<file path="src/rtl/hazard_pkg.sv">
`default_nettype none
// ============================================================================
// Module      : hazard_pkg
// Description : Shared types and constants for the hazard scoreboard.
// Revision    : 1.0 - initial release
// ============================================================================
package hazard_pkg;

    typedef enum logic [1:0] {
        IDLE = 2'd0,
        BUSY = 2'd1,
        DONE = 2'd2
    } state_t;

    localparam logic [1:0] FWD_RF = 2'b00;
    localparam logic [1:0] FWD_W  = 2'b01;
    localparam logic [1:0] FWD_M  = 2'b10;

endpackage
`default_nettype wire

</file>
<file path="src/rtl/mc_tracker.sv">
`default_nettype none
// ============================================================================
// Module      : mc_tracker
// Description : Occupancy FSM, latency counter and destination latch for the
//               multi-cycle execution unit.
// Revision    : 1.0 - initial release
// ============================================================================
module mc_tracker
    import hazard_pkg::*;
#(
    parameter int ADDR_W = 5,
    parameter int MC_LAT = 4
) (
    input  logic              clk,
    input  logic              rst_n,
    input  logic              mc_op_e,
    input  logic [ADDR_W-1:0] rd_e,
    output logic              issue,
    output logic              mc_busy,
    output logic              mc_done,
    output logic [ADDR_W-1:0] mc_rd
);

    localparam logic [3:0] c_CNT_LOAD = 4'(MC_LAT - 2);

    state_t            r_state;
    state_t            w_state_next;
    logic [3:0]        r_cnt;
    logic [ADDR_W-1:0] r_mc_rd;

    always_ff @(posedge clk or negedge rst_n) begin
        if (!rst_n) begin
            r_state <= IDLE;
        end else begin
            r_state <= w_state_next;
        end
    end

    always_ff @(posedge clk or negedge rst_n) begin
        if (!rst_n) begin
            r_cnt   <= '0;
            r_mc_rd <= '0;
        end else if (issue) begin
            r_cnt   <= c_CNT_LOAD;
            r_mc_rd <= rd_e;
        end else if (r_state == BUSY && r_cnt != '0) begin
            r_cnt   <= r_cnt - 4'd1;
        end
    end

    // A new op is accepted only when the unit is free or retiring; requests
    // arriving while BUSY are dropped.
    always_comb begin
        w_state_next = r_state;
        case (r_state)
            IDLE:    if (mc_op_e) w_state_next = BUSY;
            BUSY:    if (r_cnt == '0) w_state_next = DONE;
            DONE:    w_state_next = mc_op_e ? BUSY : IDLE;
            default: w_state_next = IDLE;
        endcase
    end

    always_comb begin
        issue   = mc_op_e && (r_state == IDLE || r_state == DONE);
        mc_busy = (r_state != IDLE);
        mc_done = (r_state == DONE);
        mc_rd   = r_mc_rd;
    end

endmodule
`default_nettype wire

</file>
<file path="src/rtl/hazard_scoreboard.sv">
`default_nettype none
// ============================================================================
// Module      : hazard_scoreboard
// Description : Pipeline hazard unit: forwarding, load-use and scoreboard
//               stalls for a multi-cycle unit, plus a stall counter.
// Revision    : 1.0 - initial release
// ============================================================================
module hazard_scoreboard
    import hazard_pkg::*;
#(
    parameter int ADDR_W = 5,
    parameter int MC_LAT = 4,
    parameter int CNT_W  = 16
) (
    input  logic              clk,
    input  logic              rst_n,
    input  logic [ADDR_W-1:0] rs1_d,
    input  logic [ADDR_W-1:0] rs2_d,
    input  logic [ADDR_W-1:0] rd_d,
    input  logic              mc_op_d,
    input  logic [ADDR_W-1:0] rs1_e,
    input  logic [ADDR_W-1:0] rs2_e,
    input  logic [ADDR_W-1:0] rd_e,
    input  logic              result_src_e0,
    input  logic              pc_src_e,
    input  logic              mc_op_e,
    input  logic [ADDR_W-1:0] rd_m,
    input  logic [ADDR_W-1:0] rd_w,
    input  logic              reg_write_m,
    input  logic              reg_write_w,
    output logic              stall_f,
    output logic              stall_d,
    output logic              flush_d,
    output logic              flush_e,
    output logic [1:0]        forward_ae,
    output logic [1:0]        forward_be,
    output logic              mc_busy,
    output logic              mc_done,
    output logic [ADDR_W-1:0] mc_rd,
    output logic [CNT_W-1:0]  stall_cnt
);

    localparam int NUM_REGS = 2 ** ADDR_W;

    logic                r_sb_unused;
    logic [NUM_REGS-1:0] r_sb;
    logic [NUM_REGS-1:0] w_sb_next;
    logic [CNT_W-1:0]    r_stall_cnt;
    logic                w_issue;
    logic                w_lw_stall;
    logic                w_sb_stall;
    logic                w_struct_stall;
    logic                w_stall;

    mc_tracker #(
        .ADDR_W (ADDR_W),
        .MC_LAT (MC_LAT)
    ) u_mc_tracker (
        .clk     (clk),
        .rst_n   (rst_n),
        .mc_op_e (mc_op_e),
        .rd_e    (rd_e),
        .issue   (w_issue),
        .mc_busy (mc_busy),
        .mc_done (mc_done),
        .mc_rd   (mc_rd)
    );

    function automatic logic [1:0] fwd_sel(input logic [ADDR_W-1:0] rs);
        if (rs != '0 && rs == rd_m && reg_write_m)      return FWD_M;
        else if (rs != '0 && rs == rd_w && reg_write_w) return FWD_W;
        else                                            return FWD_RF;
    endfunction

    assign forward_ae = fwd_sel(rs1_e);
    assign forward_be = fwd_sel(rs2_e);

    // Set is applied after clear so a retiring register re-issued in the same
    // cycle stays pending.
    always_comb begin
        w_sb_next = r_sb;
        if (mc_done) w_sb_next[mc_rd] = 1'b0;
        if (w_issue && rd_e != '0) w_sb_next[rd_e] = 1'b1;
        w_sb_next[0] = 1'b0;
    end

    always_ff @(posedge clk or negedge rst_n) begin
        if (!rst_n) begin
            r_sb <= '0;
        end else begin
            r_sb <= w_sb_next;
        end
    end

    assign r_sb_unused = r_sb[0];

    always_comb begin
        w_lw_stall     = result_src_e0 && (rd_e != '0) && (rs1_d == rd_e || rs2_d == rd_e);
        w_sb_stall     = r_sb[rs1_d] | r_sb[rs2_d] | r_sb[rd_d];
        w_struct_stall = mc_op_d && mc_busy;
        w_stall        = w_lw_stall | w_sb_stall | w_struct_stall;
        stall_f        = w_stall;
        stall_d        = w_stall;
        flush_e        = w_stall | pc_src_e;
        flush_d        = pc_src_e;
    end

    always_ff @(posedge clk or negedge rst_n) begin
        if (!rst_n) begin
            r_stall_cnt <= '0;
        end else if (w_stall && r_stall_cnt != '1) begin
            r_stall_cnt <= r_stall_cnt + 1'b1;
        end
    end

    assign stall_cnt = r_stall_cnt;

endmodule
`default_nettype wire

</file>
<file path="config.mk">
export PLATFORM = ihp-sg13g2
export DESIGN_NAME = hazard_scoreboard
export DESIGN_NICKNAME = d
export VERILOG_FILES = /design/src/rtl/hazard_pkg.sv /design/src/rtl/mc_tracker.sv /design/src/rtl/hazard_scoreboard.sv
export SDC_FILE = /design/constraint.sdc
export NUM_CORES = 1
export LEC_CHECK = 0
export BUFFER_PORTS_ARGS = -buffer_cell sg13g2_buf_2
export CORE_ASPECT_RATIO = 1.25
export CORE_MARGIN = 25
export CORE_UTILIZATION = 45
export CTS_CLUSTER_DIAMETER = 100
export CTS_CLUSTER_SIZE = 5
export DETAILED_ROUTE_END_ITERATION = 16
export GPL_TIMING_DRIVEN = 0
export PLACE_DENSITY = 0.67
export SLEW_MARGIN = 40
export SYNTH_ARGS = -nofsm -noshare
export SYNTH_HDL_FRONTEND = slang
export SYNTH_SLANG_ARGS = --single-unit
</file>
<file path="constraint.sdc">
create_clock -name clk -period 2.52 [get_ports clk]
set_clock_uncertainty 0.15 [all_clocks]
set_input_delay 0.63 -clock clk [delete_from_list [all_inputs] [get_ports clk]]
set_output_delay 0.63 -clock clk [all_outputs]
set_load 0.02 [all_outputs]
</file>
==> impl_metrics.tcl, run 1 <==
set metrics [dict create \
    rsz0062_at_grt "true" \
    power.density_mw_per_mm2 411.4 \
    setup_viol 3 \
    cp-end-kind "primary output" \
    overflow 0 \
    final_common_cell "buf_2" \
    netlist_area_mm2 0.006995 \
    start_util_pct 46.36 \
    fin_util_pct 56.65 \
    synth_top_area_share_pct 40.62 \
    path_clk_slew_ps 30 \
    tritoncts "done" \
    cp-start-kind "input port" \
    die_h_um 189.4 \
    clock_latency_ps 330 \
    yosys.area.top_type "dfrbpq_1" \
    drv_fanout 1 \
    wl_um 16940 \
    cpMostUsedCell "buf_8" \
    multiInputGateArea_mm2 0.003750 \
    timing.critical_path.arrival_ps 1970 \
    drc 0 \
    synth_cells 396 \
    fin_setup_tns_ps -553.8 \
    die_w_um 161.5 \
    cp_slowest_stage_delay_ps 270 \
    n_antenna_cell 0 \
    ant_nets 0 \
    gr-usage-all-layers_pct 7.722 \
    nFillCells 805 \
    grt_max_degree 17 \
    numCtsBuffers 17 \
    holdCritPathClass "reg -> reg" \
    yosysSeqAreaShare_pct 40.62 \
    hold_viol 0 \
    dpl.hpwl_um 13580 \
    drive_above_1_share_pct 22.35 \
    htree_levels 4 \
    avgSynthCellArea_um2 17.66 \
    criticalPathCategory "in -> out" \
    max_slew_margin_pct 87.52 \
    wl_per_cell_um 33.22 \
    synthFlopType "dfrbpq_1" \
    dieArea_mm2 0.03059 \
    synth_nets 444 \
    critPathSlowestCell "or4_1" \
    min_period_ps 2749 \
    rows 36 \
    cts_max_path_buffers 2 \
    tightestPinTransition_ps 313.0 \
    status "complete, but fails checks" \
    finalCritPeriodShare_pct 109.1 \
    place_congestion 0.5666 \
    seq_area_mm2 0.002841 \
    cp.required_ps 1740 \
    ys_ff_latch 58 \
    core_mm2 0.01509 \
    cp_cell_sequence "buf_8, buf_16, mux2_1, a221oi_1, nor4_1, or3_1, or4_1, buf_8, buf_16, or2_1, buf_8" \
    drt_iter0_drc 302 \
    path_max_fanout 5 \
    fmax_mhz 363.8 \
    well_tap_count 0 \
    grt_pass1_wl_um 26220 \
    fin_nets 554 \
    power_uw 3516 \
    cts_root_buf "buf_4" \
    cap_violations 0 \
    antenna_found_initial 0 \
    cellLeakagePower_uw 0.4736 \
    ios 79 \
    ys_top_cells_by_area "dfrbpq_1 (41%), mux4_1 (9.8%), o21ai_1 (8.4%), xnor2_1 (5.8%), mux2_1 (4.4%)" \
    maxSlewViolCount 0 \
    portBuffers 63 \
    areaGrowthSynthToFinish_pct 22.20 \
    via_count 3473 \
    fin_ws_ps -228.7 \
    violations "max-fanout violations, negative setup slack" \
    vdd_drop_max_mv 4.370 \
    first_pass_iters 4 \
    layout_common_cells "buf_2 (69), o21ai_1 (65), dfrbpq_1 (58), buf_1 (36), xnor2_1 (28)" \
    ys.warnings.count 1 \
    grt_pass1_vias 3586 \
    viasPerCell 6.810 \
    ys_types 33 \
    cts_sinks 58 \
]
-- what timing repair did --
item,in CTS,in global routing
setup endpoints to repair,3,3
setup buffers,7,0
pin swaps,10,0
gates resized for setup,37,1
gates cloned,0,0
hold buffers,0,0
-- kinds of logic after synthesis --
logic type | Yosys count | synth area share [%]
AND/OR/NAND/NOR | 142 | 19.40
AO/OA/AOI/OAI | 77 | 10.40
flip-flops | 58 | 40.62
XOR/XNOR | 43 | 8.924
buffers and inverters | 41 | 6.433
multiplexers | 35 | 14.22
-- metrics by stage --
stage / setup WS (ps) / area, um^2 / std cells / hold slack [ps]
after global routing: -316.6 / 8548 / 510 / 163.0
after global placement: -294.0 / 7566 / 459 / 129.8
final: -228.7 / 8548 / 510 / 145.6
after CTS: -219.0 / 8533 / 510 / 144.4
after detailed placement: -675.0 / 7726 / 481 / 135.7
after floorplan: 4.122 / 6995 / 396 / 126.9
-- metal layers --
metal,GRT usage (%),vias to the layer above,routed length [um]
Metal1,-,1731,-
Metal2,20.59,1632,9100
Metal3,11.12,108,6985
Metal4,0.2492,2,838
Metal5,0,-,16
-- critical path: cells and delay by family --
kind                   cells  cell delay, ps
muxes                      1             150
AOI/OAI and AO/OA          1             150
and+or+nand+nor            4             630
buffers and inverters      5             400
-- cells in the mapped netlist (14+ instances only) --
| library cell | number |
|---|---|
| mux2_1 | 17 |
| buf_1 | 15 |
| nand2_1 | 14 |
| nand4_1 | 19 |
| o21ai_1 | 65 |
| xnor2_1 | 28 |
| dfrbpq_1 | 58 |
| nor2b_1 | 20 |
| mux4_1 | 18 |
| xor2_1 | 15 |
-- worst paths after layout --
kind	startpoint	end	cells after the start	slack, ps
max in group asynchronous	rst_n	u_mc_tracker.r_state[0]	5	1000
setup reg to reg	r_sb[2]	stall_cnt[14]	10	570
setup / recovery	rs1_d[0]	flush_e	11	-230
hold reg to reg	stall_cnt[1]	stall_cnt[1]	1	150
min in group asynchronous	rst_n	u_mc_tracker.r_cnt[3]	3	630
hold / removal	stall_cnt[1]	stall_cnt[1]	1	150
-- report_power, final --
part	total (uW)	internal (uW)	switching (uW)
Combinational	964	482	482
Clock	755	484	270
Sequential	1800	1610	190
-- state kept, by name (all words and copies together), names as in the netlist --
signal,count
stall_cnt,16
u_mc_tracker.r_state,2
r_sb,31
u_mc_tracker.mc_rd,5
u_mc_tracker.r_cnt,4
-- layout make-up --
type,count,area share [%]
sequential,58,33.24
inverter,7,0.4458
multi-input combinational,297,43.88
clock inverter,6,0.3821
timing repair buffer,92,12.46
buffer,33,5.010
clock buffer,17,4.585
Note: power is estimated with default switching activity, not from simulation.
==> inputs of run 2 (changes only) <==
--- a/config.mk
+++ b/config.mk
@@ -6,6 +6,8 @@
 export NUM_CORES = 1
 export LEC_CHECK = 0
 export BUFFER_PORTS_ARGS = -buffer_cell sg13g2_buf_2
+export CELL_PAD_IN_SITES_DETAIL_PLACEMENT = 0
+export CELL_PAD_IN_SITES_GLOBAL_PLACEMENT = 1
 export CORE_ASPECT_RATIO = 1.25
 export CORE_MARGIN = 25
 export CORE_UTILIZATION = 45
@@ -13,7 +15,7 @@
 export CTS_CLUSTER_SIZE = 5
 export DETAILED_ROUTE_END_ITERATION = 16
 export GPL_TIMING_DRIVEN = 0
-export PLACE_DENSITY = 0.67
+export PLACE_DENSITY_LB_ADDON = 0.1
 export SLEW_MARGIN = 40
 export SYNTH_ARGS = -nofsm -noshare
 export SYNTH_HDL_FRONTEND = slang
==> run 2 against run 1 <==
Against the previous run:
- core utilization decreased by 0.12 points
- the run still ends with max-fanout violations, negative setup slack unresolved
- register-to-register slack better by 60 ps
- critical path type unchanged
- global-route usage grew 0.10 points
- combinational power is 0.7% lower
- sequential cell count unchanged
- final cell count stayed put
- setup slack improved by 28 ps
==> impl_metrics.tcl, run 2 (synthesized netlist as in run 1, its figures left out) <==
set metrics [dict create \
    status "complete, but fails checks" \
    violations "max-fanout violations, negative setup slack" \
    power_uw 3509 \
    cellLeakagePower_uw 0.4731 \
    start_util_pct 46.36 \
    hold_start "stall_cnt[3]" \
    cp-start-kind "input port" \
    first_pass_iters 4 \
    vdd_drop_max_mv 3.960 \
    drive_above_1_share_pct 22.16 \
    via_count 3489 \
    numCtsBuffers 17 \
    final_area_mm2 0.008529 \
    holdPathStages 1 \
    areaGrowthSynthToFinish_pct 21.95 \
    cp_top_family "buffers and inverters" \
    power.density_mw_per_mm2 411.4 \
    drc 0 \
    cp.required_ps 1740 \
    overflow 0 \
    fmax_mhz 367.6 \
    well_tap_count 0 \
    path_clk_slew_ps 30 \
    ff2ff_path_depth 10 \
    holdPathEnd "stall_cnt[3]" \
    min_period_ps 2721 \
    dpl.hpwl_um 13880 \
    ant_nets 0 \
    cap_violations 0 \
    gr-usage-all-layers_pct 7.822 \
    fin_util_pct 56.53 \
    rows 36 \
    place_inst 481 \
    largest_reg_flops 31 \
    timing.critical_path.arrival_ps 1940 \
    n_antenna_cell 0 \
    portBuffers 63 \
    dieArea_mm2 0.03059 \
    cp_slowest_stage_delay_ps 230 \
    clock_latency_ps 330 \
    drt_iter0_drc 249 \
    cp-end-kind "primary output" \
    place_congestion 0.5580 \
    ios 79 \
    reg2reg_slack_ps 630 \
    path_max_fanout 8 \
    layout_common_cells "buf_2 (70), o21ai_1 (65), dfrbpq_1 (58), buf_1 (34), xnor2_1 (28)" \
    cts_sinks 58 \
    antenna_found_initial 0 \
    finalCritPeriodShare_pct 108.0 \
    tritoncts "done" \
    cp_cell_sequence "buf_2, buf_1, xor2_1, nor3_1, a22oi_1, o21ai_1, or4_1, buf_8, buf_16, or2_1, buf_8" \
    path_buf_inv 5 \
    die_h_um 189.4 \
    htree_levels 4 \
    fin_ws_ps -200.6 \
    fin_setup_tns_ps -457.1 \
    cpMostUsedCell "buf_8" \
    grt_pass1_wl_um 26160 \
    holdCritPathClass "reg -> reg" \
    max_slew_margin_pct 86.42 \
    critPathSlowestCell "or4_1" \
    die_w_um 161.5 \
    wl_per_cell_um 34.01 \
    tightestPinTransition_ps 340.6 \
    criticalPathCategory "in -> out" \
    worstReg2RegStart "r_sb[20]" \
    cts_max_path_buffers 2 \
    r2r_end "stall_cnt[14]" \
    grt_max_degree 17 \
    drv_fanout 1 \
    cts_root_buf "buf_4" \
    regMostFlops "r_sb" \
    maxSlewViolCount 0 \
    grt_pass1_vias 3585 \
    instances_no_fill 510 \
    rsz0062_at_grt "true" \
    viasPerCell 6.841 \
    placed_cell_area_mm2 0.007726 \
    setup_viol 3 \
    wl_um 17350 \
    hold_viol 0 \
    fin_nets 554 \
    core_mm2 0.01509 \
    final_common_cell "buf_2" \
]
run 2: changes by cell type in the layout (fill, tap and decap cells not counted):
cell    change
nor2_2      -1
buf_1       -2
nor3_2      -2
buf_2       +1
nor2_1      +1
buf_4       +2
buf_8       -1
nor3_1      +2
run 2: worst register-to-register path, stage delays in order (launching register included):
cell and delay, ps:
dfrbpq_1 220, mux4_1 190, nor2b_1 40, nor4_1 230, or3_1 130, or4_1 120, buf_8 90, buf_4 100
buf_1 160, and3_1 180, mux2_1 160
run 2: through the flow:
| step | setup slack (ps) | hold WS, ps |
|---|---|---|
| after CTS | -200.7 | 142.5 |
| after global placement | -302.3 | 129.8 |
| after global routing | -265.5 | 160.9 |
| after floorplan | 4.122 | 126.9 |
| final | -200.6 | 141.0 |
| after detailed placement | -711.8 | 133.5 |
run 2: metal layers:
metal	vias up	global-route usage (%)	routed length, um
Metal5	-	0	0
Metal2	1645	20.15	9080
Metal3	113	11.54	7318
Metal1	1731	-	-
Metal4	0	0.6009	946
run 2: how the worst max path moves through the flow:
stage | start | to | slack [ps] | cells past startpoint
floorplan | rs1_d[1] | flush_e | 4 | 9
detailed placement | rs2_d[2] | flush_e | -710 | 13
global placement | rs2_d[2] | flush_e | -300 | 11
global route | rs2_d[2] | flush_e | -270 | 12
finish | rd_e[4] | flush_e | -200 | 11
CTS | rs2_d[2] | flush_e | -200 | 12
run 2: layout make-up:
class | instances | area [um^2]
repair buffers | 92 | 1063
plain buffers | 33 | 430.0
clock inverters | 6 | 32.66
inverters | 7 | 38.10
clock buffers | 17 | 391.9
fillers | 819 | 6559
multi-input cells | 297 | 3732
flip-flops and latches | 58 | 2841
run 2: report_power, final:
part	internal, uW	switching [uW]
clock network	484	271
registers	1610	189
logic	483	473
run 2: timing repair:
item                                    4_1_cts  5_1_grt
resized for setup                            37        3
endpoints found under the setup margin        3        3
hold buffers                                  0        0
hold endpoints to repair                      0        0
pin swaps                                     8        1
setup buffers                                 7        0
